**config.mk**
```make
export PLATFORM = asap7
export DESIGN_NAME = exu_ldst_ctrl
export DESIGN_NICKNAME = d
export VERILOG_FILES = /design/src/rtl/exu_ldst_pkg.sv /design/src/rtl/exu_ldst_fmt.sv /design/src/rtl/exu_ldst_ctrl.sv
export SDC_FILE = /design/constraint.sdc
export NUM_CORES = 1
export LEC_CHECK = 0
export BUFFER_PORTS_ARGS = -buffer_cell BUFx2_ASAP7_75t_R
export CORE_ASPECT_RATIO = 0.8
export CORE_MARGIN = 1.2
export CORE_UTILIZATION = 55
export CORNER = TC
export CTS_CLUSTER_SIZE = 25
export DETAILED_ROUTE_END_ITERATION = 8
export GPL_TIMING_DRIVEN = 0
export HOLD_SLACK_MARGIN = 6.0
export PLACE_DENSITY = 0.95
export SYNTH_ARGS = -nofsm -noshare
export SYNTH_HDL_FRONTEND = slang
export SYNTH_HIERARCHICAL = 1
export SYNTH_MINIMUM_KEEP_SIZE = 0
export SYNTH_SLANG_ARGS = --single-unit
```
**constraint.sdc**
```tcl
# times in ps, capacitances in fF
create_clock -name clk -period 320 [get_ports clk]
set_input_delay 16 -clock clk [delete_from_list [all_inputs] [get_ports clk]]
set_output_delay 16 -clock clk [all_outputs]
set_load 1 [all_outputs]
```
**src/rtl/exu_ldst_pkg.sv**
```systemverilog
// Shared types and formatting helpers for the EXU load/store sequencer.
// Store lane replication / byte enables and load extraction / extension live here.
package exu_ldst_pkg;

    typedef enum logic [1:0] {
        S_IDLE,
        S_REQ,
        S_RSP,
        S_WB
    } ldst_state_e;

    localparam logic [2:0] F3_LB  = 3'd0;
    localparam logic [2:0] F3_LH  = 3'd1;
    localparam logic [2:0] F3_LW  = 3'd2;
    localparam logic [2:0] F3_LBU = 3'd4;
    localparam logic [2:0] F3_LHU = 3'd5;
    localparam logic [2:0] F3_SB  = 3'd0;
    localparam logic [2:0] F3_SH  = 3'd1;
    localparam logic [2:0] F3_SW  = 3'd2;

    // funct3[1:0] encodes access size for both loads and stores
    function automatic logic ldst_misaligned(input logic [2:0] f3, input logic [1:0] a);
        logic m;
        case (f3[1:0])
            2'b01:   m = a[0];
            2'b10:   m = (a != 2'b00);
            default: m = 1'b0;
        endcase
        return m;
    endfunction

    function automatic logic ldst_illegal(input logic is_st, input logic [2:0] f3);
        return is_st ? (f3 > F3_SW) : (f3 == 3'd3 || f3 == 3'd6 || f3 == 3'd7);
    endfunction

    function automatic logic [35:0] st_fmt(input logic [2:0] f3, input logic [1:0] a,
                                           input logic [31:0] wd);
        logic [31:0] d;
        logic [3:0]  s;
        case (f3)
            F3_SB: begin
                d = {4{wd[7:0]}};
                s = 4'b0001 << a;
            end
            F3_SH: begin
                d = {2{wd[15:0]}};
                s = 4'b0011 << a;
            end
            default: begin
                d = wd;
                s = 4'b1111;
            end
        endcase
        return {d, s};
    endfunction

    function automatic logic [31:0] ld_fmt(input logic [2:0] f3, input logic [1:0] a,
                                           input logic [31:0] rd);
        logic [31:0] sh;
        logic [31:0] r;
        sh = rd >> {a, 3'b000};
        case (f3)
            F3_LB:   r = {{24{sh[7]}}, sh[7:0]};
            F3_LH:   r = {{16{sh[15]}}, sh[15:0]};
            F3_LBU:  r = {24'd0, sh[7:0]};
            F3_LHU:  r = {16'd0, sh[15:0]};
            default: r = sh;
        endcase
        return r;
    endfunction

endpackage

```
**src/rtl/exu_ldst_fmt.sv**
```systemverilog
// Combinational store/load data formatter driven by the captured access fields.
module exu_ldst_fmt
    import exu_ldst_pkg::*;
(
    input  logic [2:0]  funct3_i,
    input  logic [1:0]  a_i,
    input  logic [31:0] wdata_i,
    input  logic [31:0] rdata_i,
    output logic [31:0] st_wdata_o,
    output logic [3:0]  st_wstrb_o,
    output logic [31:0] ld_data_o
);

    assign {st_wdata_o, st_wstrb_o} = st_fmt(funct3_i, a_i, wdata_i);
    assign ld_data_o                = ld_fmt(funct3_i, a_i, rdata_i);

endmodule

```
**src/rtl/exu_ldst_ctrl.sv**
```systemverilog
// Single-outstanding load/store sequencer: issue -> bus request -> response -> write-back.
// All handshake and exception outputs are registered.
module exu_ldst_ctrl
    import exu_ldst_pkg::*;
#(
    parameter int XLEN    = 32,
    parameter int TMO_CYC = 255
) (
    input  logic            clk,
    input  logic            rst_n,
    input  logic            iss_vld,
    output logic            iss_rdy,
    input  logic            iss_is_st,
    input  logic [2:0]      iss_funct3,
    input  logic [XLEN-1:0] iss_addr,
    input  logic [XLEN-1:0] iss_wdata,
    input  logic [4:0]      iss_rd,
    output logic            ldst_req_vld,
    input  logic            ldst_req_rdy,
    output logic            ldst_req_wr,
    output logic [XLEN-1:0] ldst_req_addr,
    output logic [XLEN-1:0] ldst_req_wdata,
    output logic [3:0]      ldst_req_wstrb,
    input  logic            ldst_rsp_vld,
    output logic            ldst_rsp_rdy,
    input  logic [XLEN-1:0] ldst_rsp_rdata,
    output logic            wb_vld,
    output logic [4:0]      wb_rd,
    output logic [XLEN-1:0] wb_data,
    output logic            exc_misalign,
    output logic            exc_bus_tmo
);

    localparam int CW = 16;

    ldst_state_e     state_q;
    logic            st_q;
    logic [2:0]      f3_q;
    logic [XLEN-1:0] addr_q;
    logic [XLEN-1:0] wdata_q;
    logic [4:0]      rd_q;
    logic [CW-1:0]   cnt_q;
    logic            drain_q;
    logic            iss_rdy_q, req_vld_q, rsp_rdy_q;
    logic            wb_vld_q, exc_mis_q, exc_tmo_q;
    logic [4:0]      wb_rd_q;
    logic [XLEN-1:0] wb_data_q;

    logic [XLEN-1:0] fmt_wdata, fmt_ldata;
    logic [3:0]      fmt_wstrb;

    exu_ldst_fmt u_fmt (
        .funct3_i   (f3_q),
        .a_i        (addr_q[1:0]),
        .wdata_i    (wdata_q),
        .rdata_i    (ldst_rsp_rdata),
        .st_wdata_o (fmt_wdata),
        .st_wstrb_o (fmt_wstrb),
        .ld_data_o  (fmt_ldata)
    );

    logic iss_fire, iss_bad, tmo_hit;
    assign iss_fire = iss_vld & iss_rdy_q;
    assign iss_bad  = ldst_illegal(iss_is_st, iss_funct3)
                    | ldst_misaligned(iss_funct3, iss_addr[1:0]);
    assign tmo_hit  = (TMO_CYC != 0) && (cnt_q == CW'(TMO_CYC - 1));

    always_ff @(posedge clk) begin
        if (!rst_n) begin
            state_q   <= S_IDLE;
            st_q      <= 1'b0;
            f3_q      <= '0;
            addr_q    <= '0;
            wdata_q   <= '0;
            rd_q      <= '0;
            cnt_q     <= '0;
            drain_q   <= 1'b0;
            iss_rdy_q <= 1'b1;
            req_vld_q <= 1'b0;
            rsp_rdy_q <= 1'b0;
            wb_vld_q  <= 1'b0;
            exc_mis_q <= 1'b0;
            exc_tmo_q <= 1'b0;
            wb_rd_q   <= '0;
            wb_data_q <= '0;
        end else begin
            wb_vld_q  <= 1'b0;
            exc_mis_q <= 1'b0;
            exc_tmo_q <= 1'b0;
            case (state_q)
                S_IDLE: begin
                    // a response left over from a timed-out access is swallowed here
                    if (drain_q && ldst_rsp_vld) begin
                        drain_q   <= 1'b0;
                        rsp_rdy_q <= 1'b0;
                    end
                    if (iss_fire) begin
                        st_q    <= iss_is_st;
                        f3_q    <= iss_funct3;
                        addr_q  <= iss_addr;
                        wdata_q <= iss_wdata;
                        rd_q    <= iss_rd;
                        if (iss_bad) begin
                            exc_mis_q <= 1'b1;
                        end else begin
                            state_q   <= S_REQ;
                            iss_rdy_q <= 1'b0;
                            req_vld_q <= 1'b1;
                            rsp_rdy_q <= 1'b0;
                            drain_q   <= 1'b0;
                        end
                    end
                end
                S_REQ: begin
                    if (ldst_req_rdy) begin
                        state_q   <= S_RSP;
                        req_vld_q <= 1'b0;
                        rsp_rdy_q <= 1'b1;
                        cnt_q     <= '0;
                    end
                end
                S_RSP: begin
                    cnt_q <= cnt_q + 1'b1;
                    if (ldst_rsp_vld) begin
                        rsp_rdy_q <= 1'b0;
                        if (st_q) begin
                            state_q   <= S_IDLE;
                            iss_rdy_q <= 1'b1;
                        end else begin
                            state_q   <= S_WB;
                            wb_vld_q  <= (rd_q != 5'd0);
                            wb_rd_q   <= rd_q;
                            wb_data_q <= fmt_ldata;
                        end
                    end else if (tmo_hit) begin
                        state_q   <= S_IDLE;
                        iss_rdy_q <= 1'b1;
                        exc_tmo_q <= 1'b1;
                        drain_q   <= 1'b1;
                    end
                end
                S_WB: begin
                    state_q   <= S_IDLE;
                    iss_rdy_q <= 1'b1;
                end
                default: state_q <= S_IDLE;
            endcase
        end
    end

    assign iss_rdy        = iss_rdy_q;
    assign ldst_req_vld   = req_vld_q;
    assign ldst_req_wr    = req_vld_q & st_q;
    assign ldst_req_addr  = {addr_q[XLEN-1:2], 2'b00};
    assign ldst_req_wdata = st_q ? fmt_wdata : '0;
    assign ldst_req_wstrb = st_q ? fmt_wstrb : 4'b0000;
    assign ldst_rsp_rdy   = rsp_rdy_q;
    assign wb_vld         = wb_vld_q;
    assign wb_rd          = wb_rd_q;
    assign wb_data        = wb_data_q;
    assign exc_misalign   = exc_mis_q;
    assign exc_bus_tmo    = exc_tmo_q;

endmodule

```
==> results of run 1 <==
worst max-delay path, cell delays in order, from the launching register on:
cell and delay (ps):
DFFHQNx1 56, INVx2 16, BUFx6f 21, OR3x1 29
BUFx6f 23, BUFx12f 20, NOR2x2 9, AO21x1 17
AND2x2 22, BUFx3 18
flip-flops by register name (all words and copies together) (netlist names):
| name | count |
|---|---|
| wb_rd | 5 |
| wdata_q | 32 |
| exc_bus_tmo | 1 |
| st_q | 1 |
| cnt_q | 16 |
| ldst_rsp_rdy | 1 |
| state_q | 2 |
| addr_q | 32 |
| ldst_req_vld | 1 |
| rd_q | 5 |
| wb_vld | 1 |
| wb_data | 32 |
| iss_rdy | 1 |
| exc_misalign | 1 |
| f3_q | 3 |
| drain_q | 1 |
how the worst max path moves through the flow:
stage,from,to,cells after the start,slack [ps]
detailed placement,cnt_q[4]$_SDFFE_PN0P_,cnt_q[15]$_SDFFE_PN0P_,6,7
global route,f3_q[1]$_SDFFE_PN0P_,ldst_req_wdata[14],9,-20
CTS,f3_q[1]$_SDFFE_PN0P_,ldst_req_wdata[15],9,-9
finish,f3_q[1]$_SDFFE_PN0P_,ldst_req_wdata[15],9,-14
floorplan,cnt_q[1]$_SDFFE_PN0P_,cnt_q[15]$_SDFFE_PN0P_,6,19
global placement,cnt_q[4]$_SDFFE_PN0P_,cnt_q[15]$_SDFFE_PN0P_,6,8
stage by stage:
step | util [%] | TNS (ps)
2_1_floorplan | - | 0
3_3_place_gp | 65.7 | 0
3_5_place_dp | 65.7 | 0
4_1_cts | 78.2 | -63.3
5_1_grt | 78.9 | -231
6_report | 78.9 | -108
placed cells by master (no fill, tap or decap), types with 3 or more instances in the layout:
cell type / instances
OAI21x1: 7
AO21x1: 72
BUFx10: 19
OA211x2: 124
BUFx6f: 9
NAND2x1: 19
BUFx4f: 3
INVx2: 7
AND2x2: 96
BUFx12f: 3
BUFx2: 534
OR4x1: 8
NOR2x2: 5
BUFx3: 31
NOR2x1: 14
AND3x1: 29
OA21x2: 23
OR2x2: 114
AND4x1: 5
OR3x1: 29
INVx3: 4
INVx1: 148
AOI21x1: 4
DFFHQNx1: 135
synthesized netlist by cell type, types with 8 or more instances:
| cell type | number | area [sq um] |
|---|---|---|
| OR2x2 | 114 | 9.97 |
| OA211x2 | 124 | 14.5 |
| AO21x1 | 72 | 6.30 |
| AND2x2 | 97 | 8.49 |
| OR4x1 | 8 | 0.816 |
| INVx1 | 156 | 6.82 |
| OR3x1 | 29 | 2.54 |
| AND3x1 | 29 | 2.54 |
| OA21x2 | 23 | 2.35 |
| DFFHQNx1 | 135 | 39.4 |
| NAND2x1 | 20 | 1.75 |
| BUFx2 | 95 | 6.93 |
| NOR2x1 | 18 | 1.57 |
cell type report:
type                    instances  share of cell area [%]
multi-input cells             569                    36.0
plain buffers                 101                    5.38
flip-flops and latches        135                    25.5
clock buffers                  26                    3.36
clock inverters                 6                   0.491
inverters                     156                    4.50
well taps                      92                    1.74
repair buffers                475                    22.9
tie cells                       2                  0.0566
where the power goes:
group | total, mW | internal, mW | switching, mW
combinational | 0.863 | 0.484 | 0.379
clock | 0.564 | 0.344 | 0.220
sequential | 0.623 | 0.599 | 0.0248
per-layer routing:
layer / track usage, % / wire (um) / vias up
M1: - / - / 4102
M2: 32.6 / 1100 / 5639
M3: 31.2 / 1730 / 1166
M4: 7.23 / 630 / 180
M5: 4.88 / 176 / 0
M6: 0 / 0 / 0
M7: 0 / 0 / -
kinds of logic after synthesis:
logic type	Yosys count	synth area share (%)
buf+inv	263	13.9
simple gates	330	26.8
flops	135	35.8
compound gates	239	23.4
other cells	1	0.0398
what timing repair did:
| action | 4_1_cts | 5_1_grt |
|---|---|---|
| endpoints found under the setup margin | 28 | 20 |
| cloned | 1 | 0 |
| pin swaps | 2 | 9 |
| resized for setup | 31 | 18 |
| endpoints found under the hold margin | 94 | 6 |
| setup buffers | 10 | 4 |
| hold buffers | 235 | 6 |
==> results by group, run 1 <==
GRT
  • Largest net degree at the start of global routing: 20
  • Global-route wire length before repair: 5.42 mm
  • Global Route Usage Sum: 15.5%
  • Grt ovf: 0
  • Vias in the first global route: 10300

Layout
  • Area delta synth->final: 40.4%
  • Ant. Diodes: 0
  • Register area: 39.4 sq um
  • # nets final: 1567
  • Fill cells: 701
  • Multi-input logic area: 55.7 sq um
  • Post-route insts no fill: 1562
  • Ratio of cells with drive above 1 in the final layout: 67.0%
  • Final instance area: 154 sq um

Clock tree
  • CTS tree: built
  • Clk pin slew, worst setup/hold paths: 15 ps
  • TritonCTS Sinks: 135
  • Worst-Skew Late Latency: 84 ps
  • TritonCTS buffer count: 17
  • CTS max path bufs: 2
  • Root buffer cell: BUFx4
  • H-Tree Depth: 4

Critical path
  • Worst reg2reg path depth: 6
  • Startpoint Class: flip-flop
  • Crit-path max FO: 5
  • Worst reg2reg startpoint: cnt_q[4]$_SDFFE_PN0P_
  • Reg2Reg Setup Slack: 8 ps
  • Worst Setup End Kind: output port
  • Reg2Reg Capture Point: cnt_q[15]$_SDFFE_PN0P_
  • WS Path Type: flip-flop to output port
  • Critical Path RT: 304 ps
  • CP arrival: 318 ps

Timing
  • WHS: 9.01 ps
  • RSZ-0062 raised after global routing: yes
  • Final min period: 334 ps
  • # setup viols final: 13
  • Worst-Margin Slew: 87.5 ps
  • Final Hold Fails: 0
  • Max Freq: 3000 MHz
  • Setup WS post-layout: -13.5 ps
  • Slew HR: 72.7%
  • Fin crit share: 104%
  • Setup Skew: 5.03 ps
  • Max Slew Vio Count: 0

Logic synthesis
  • Seq/Total Area, Yosys: 35.8%
  • Main synth FF type: DFFHQNx1
  • Post-Synthesis Cell Area: 110 sq um
  • Yosys reg bits: 135
  • Cells after Synth: 968
  • FFs w/ async S/R, synth: 0%
  • Distinct cell type count after synthesis: 36
  • Post-synthesis average cell area: 0.114 sq um
  • Ys Warns: 33

Placement
  • Setup WS pre-CTS: 7.45 ps
  • RD Place Congestion: 0.566
  • DP Area: 129 sq um
  • Port Buffers: 219
  • Placed Instances: 1280
  • Final HPWL DP: 2.15 mm

Drt
  • Initial DRC count: 259
  • DR vias/cell: 7.10
  • Pre-Repair DR Iteration Count: 4
  • Vias: 11100
  • DRC: 0
  • WL/cell: 2.32 um
  • Number of routed nets with antenna violations: 0
  • Total detailed-routing wirelength: 3.63 mm

Run
  • Max Cap Viol: 0

Power and ir drop
  • Final total power: 2.05 mW
  • P per Cell Area: 13300 nW/um^2
  • VDD IR max: 8.44 mV
  • Leak: 159 nW

Outcome
  • Outcome: finished, violations left
  • Failing checks: setup timing

Floorplan
  • Height of the die: 15.1 um
  • Core footprint: 196 sq um
  • # rows: 46
  • Die area: 274 sq um
  • Starting Density: 56.2%
  • Die Wd: 18.2 um
  • IO Pins: 222

Min path
  • Hold_sp: ldst_rsp_rdata[31]
  • Hold Crit Depth: 4
  • Hold Path End: wb_data[31]$_SDFFE_PN0P_
  • Hold Crit Class: input pin to flip-flop
No activity file was read; power rests on OpenSTA's default activity.
==> run 2: changes to the inputs <==
--- a/config.mk
+++ b/config.mk
@@ -15,6 +15,7 @@
 export GPL_TIMING_DRIVEN = 0
 export HOLD_SLACK_MARGIN = 6.0
 export PLACE_DENSITY = 0.95
+export RECOVER_POWER = 50
 export SYNTH_ARGS = -nofsm -noshare
 export SYNTH_HDL_FRONTEND = slang
 export SYNTH_HIERARCHICAL = 1
==> run 2 against run 1 <==
The flow still finishes with violations (setup timing). Sequential share of layout area about the same. First-iteration DRC count fell by 8.1%. Non-clock buffer count unchanged. Routed wire length is 0.28% lower. Fmax is essentially flat. Cell count stayed put. Global-route usage is the same. Clock skew up 0.22 ps. Count of clock-buffer cells in the layout is the same. Worst setup slack hardly changed. Flip-flop and latch count unchanged. Critical path type unchanged. Largest cell class unchanged. Largest power group unchanged.
==> results by group, run 2 (synthesis gave the netlist of run 1 again) <==
Critical path
  • Reg2Reg Setup Slack: 0.9 ps (-7 ps)
  • Worst reg2reg path depth: 6 (unchanged)
  • WS Path Type: flip-flop to output port
  • CP arrival: 318 ps (about the same)
  • Critical Path RT: 304 ps (about the same)
  • Slowest stage delay, CP: 56 ps (about the same)
  • Reg2Reg Capture Point: cnt_q[15]$_SDFFE_PN0P_
  • Crit path buf inv count: 5 (unchanged)
  • Worst Setup End Kind: output port
  • Worst path slowest cell: DFFHQNx1
  • Largest delay share family, worst path: buffers and inverters
  • Cells along the critical path: INVx2 > BUFx6f > OR3x1 > BUFx6f > BUFx12f > NOR2x2 > AO21x1 > AND2x2 > BUFx3
  • Most frequent CP cell: BUFx6f
  • Crit-path max FO: 5 (unchanged)
  • Startpoint Class: flip-flop
  • Worst reg2reg startpoint: cnt_q[4]$_SDFFE_PN0P_

Drt
  • DR WL M4: 633 um (+0.48%)
  • Total detailed-routing wirelength: 3.62 mm (-0.28%)
  • DRC: 0 (unchanged)
  • Initial DRC count: 238 (-8.1%)
  • Pre-Repair DR Iteration Count: 4 (unchanged)
  • Routed wl M3: 1.71 mm (-0.81%)
  • Vias: 11100 (+0.31%)
  • WL/cell: 2.32 um (-0.28%)
  • DR vias/cell: 7.12 (+0.31%)
  • M2 WL: 1.09 mm (about the same)
  • Number of routed nets with antenna violations: 0 (unchanged)

Timing
  • Max Slew Vio Count: 0 (unchanged)
  • Worst-Margin Slew: 87.4 ps (-0.0122 ps)
  • RSZ-0062 raised after global routing: yes
  • # setup viols final: 13 (unchanged)
  • Max Freq: 3000 MHz (about the same)
  • Setup WS post-layout: -13.6 ps (-0.0304 ps)
  • Fin crit share: 104% (about the same)
  • Slew HR: 72.7% (about the same)
  • Setup Skew: 5.25 ps (+0.216 ps)
  • Final min period: 334 ps (+0.0304 ps)
  • Final Hold Fails: 0 (unchanged)

Outcome
  • Outcome: finished, violations left
  • Failing checks: setup timing

Layout
  • Ratio of cells with drive above 1 in the final layout: 67.0% (unchanged)
  • Area delta synth->final: 40.3% (about the same)
  • # nets final: 1567 (unchanged)
  • Ant. Diodes: 0 (unchanged)
  • Fill cells: 702 (+0.14%)
  • Most frequent cells in the layout: BUFx2 (536), INVx1 (148), DFFHQNx1 (135)
  • Final instance area: 154 sq um (about the same)
  • Most common cell after layout, fill and taps aside: BUFx2

GRT
  • Vias in the first global route: 10300 (unchanged)
  • Largest net degree at the start of global routing: 20 (unchanged)
  • Grt ovf: 0 (unchanged)
  • Global Route Usage Sum: 15.5% (unchanged)
  • Global-route wire length before repair: 5.42 mm (unchanged)

Floorplan
  • Die Wd: 18.2 um (unchanged)
  • Die area: 274 sq um (unchanged)
  • IO Pins: 222 (unchanged)
  • Height of the die: 15.1 um (unchanged)
  • # rows: 46 (unchanged)
  • Core footprint: 196 sq um (unchanged)
  • Starting Density: 56.2% (unchanged)

Clock tree
  • CTS tree: built
  • CTS max path bufs: 2 (unchanged)
  • Root buffer cell: BUFx4
  • Clk pin slew, worst setup/hold paths: 15 ps (about the same)
  • TritonCTS Sinks: 135 (unchanged)
  • Worst-Skew Late Latency: 85 ps (about the same)
  • TritonCTS buffer count: 17 (unchanged)
  • H-Tree Depth: 4 (unchanged)

Placement
  • DP Area: 129 sq um (unchanged)
  • Setup WS pre-CTS: 7.45 ps (unchanged)
  • Final HPWL DP: 2.15 mm (unchanged)
  • Port Buffers: 219 (unchanged)
  • RD Place Congestion: 0.566 (unchanged)

Min path
  • Hold Crit Class: input pin to flip-flop
  • Hold_sp: ldst_rsp_rdata[31]
  • Hold Crit Depth: 4 (unchanged)
  • Hold Path End: wb_data[31]$_SDFFE_PN0P_

Power and ir drop
  • VDD IR max: 8.44 mV (about the same)
  • P per Cell Area: 13300 nW/um^2 (about the same)
  • Leak: 159 nW (-0.20%)

Run
  • Max Cap Viol: 0 (unchanged)
-- run 2: worst register-to-register path, delay by kind of cell (launching register included) --
kind,cells,stage delay (ps)
AND/OR/NAND/NOR,5,210
flip-flops,1,64
buffers and inverters,1,32
-- run 2: final cells by class --
class / count / area (sq um) / share of cell area (%)
Tie cell: 2 / 0.0875 / 0.0567
Tap cell: 92 / 2.68 / 1.74
Timing Repair Buffer: 475 / 35.4 / 23.0
Clock buffer: 26 / 5.19 / 3.36
Clock inverter: 6 / 0.758 / 0.491
Multi-Input combinational cell: 569 / 55.7 / 36.1
Sequential cell: 135 / 39.4 / 25.5
Buffer: 101 / 8.22 / 5.33
Inverter: 156 / 6.95 / 4.51
-- run 2: how the worst max path moves through the flow --
stage	start	to	slack, ps	cells after the start
2_1_floorplan	cnt_q[1]$_SDFFE_PN0P_	cnt_q[15]$_SDFFE_PN0P_	19	6
3_3_place_gp	cnt_q[4]$_SDFFE_PN0P_	cnt_q[15]$_SDFFE_PN0P_	8	6
3_5_place_dp	cnt_q[4]$_SDFFE_PN0P_	cnt_q[15]$_SDFFE_PN0P_	7	6
4_1_cts	f3_q[1]$_SDFFE_PN0P_	ldst_req_wdata[15]	-9	9
5_1_grt	f3_q[1]$_SDFFE_PN0P_	ldst_req_wdata[14]	-20	9
6_report	f3_q[1]$_SDFFE_PN0P_	ldst_req_wdata[15]	-14	9
-- run 2: what timing repair did --
item | in CTS | in global routing
pin swaps | 2 | 9
setup buffers | 10 | 4
gates resized for setup | 31 | 18
hold buffers | 235 | 6
endpoints found under the setup margin | 28 | 20
gates cloned | 1 | 0
hold endpoints to repair | 94 | 6
-- run 2: metrics by stage --
step	setup TNS, ps	instances	util [%]	total power [mW]	hold WS (ps)
2_1_floorplan	0	969	-	1.20	28.0
3_3_place_gp	0	1280	65.7	1.32	51.7
3_5_place_dp	0	1280	65.7	1.33	51.8
4_1_cts	-63.3	1552	78.2	1.99	6.32
5_1_grt	-239	1562	78.8	2.09	6.29
6_report	-113	1562	78.8	2.05	8.08
-- run 2: layer usage --
layer	share of wire [%]	up-vias	global-route usage, %
M4	17	191	7.23
M5	4.9	0	4.88
M1	-	4102	-
M2	30	5647	32.6
M3	47	1181	31.2
M6	0	0	0
M7	0	-	0
-- run 2: power breakdown --
part	switching [mW]	internal, mW
Clock	0.220	0.344
Sequential	0.0247	0.599
Combinational	0.378	0.484
Total	0.623	1.43
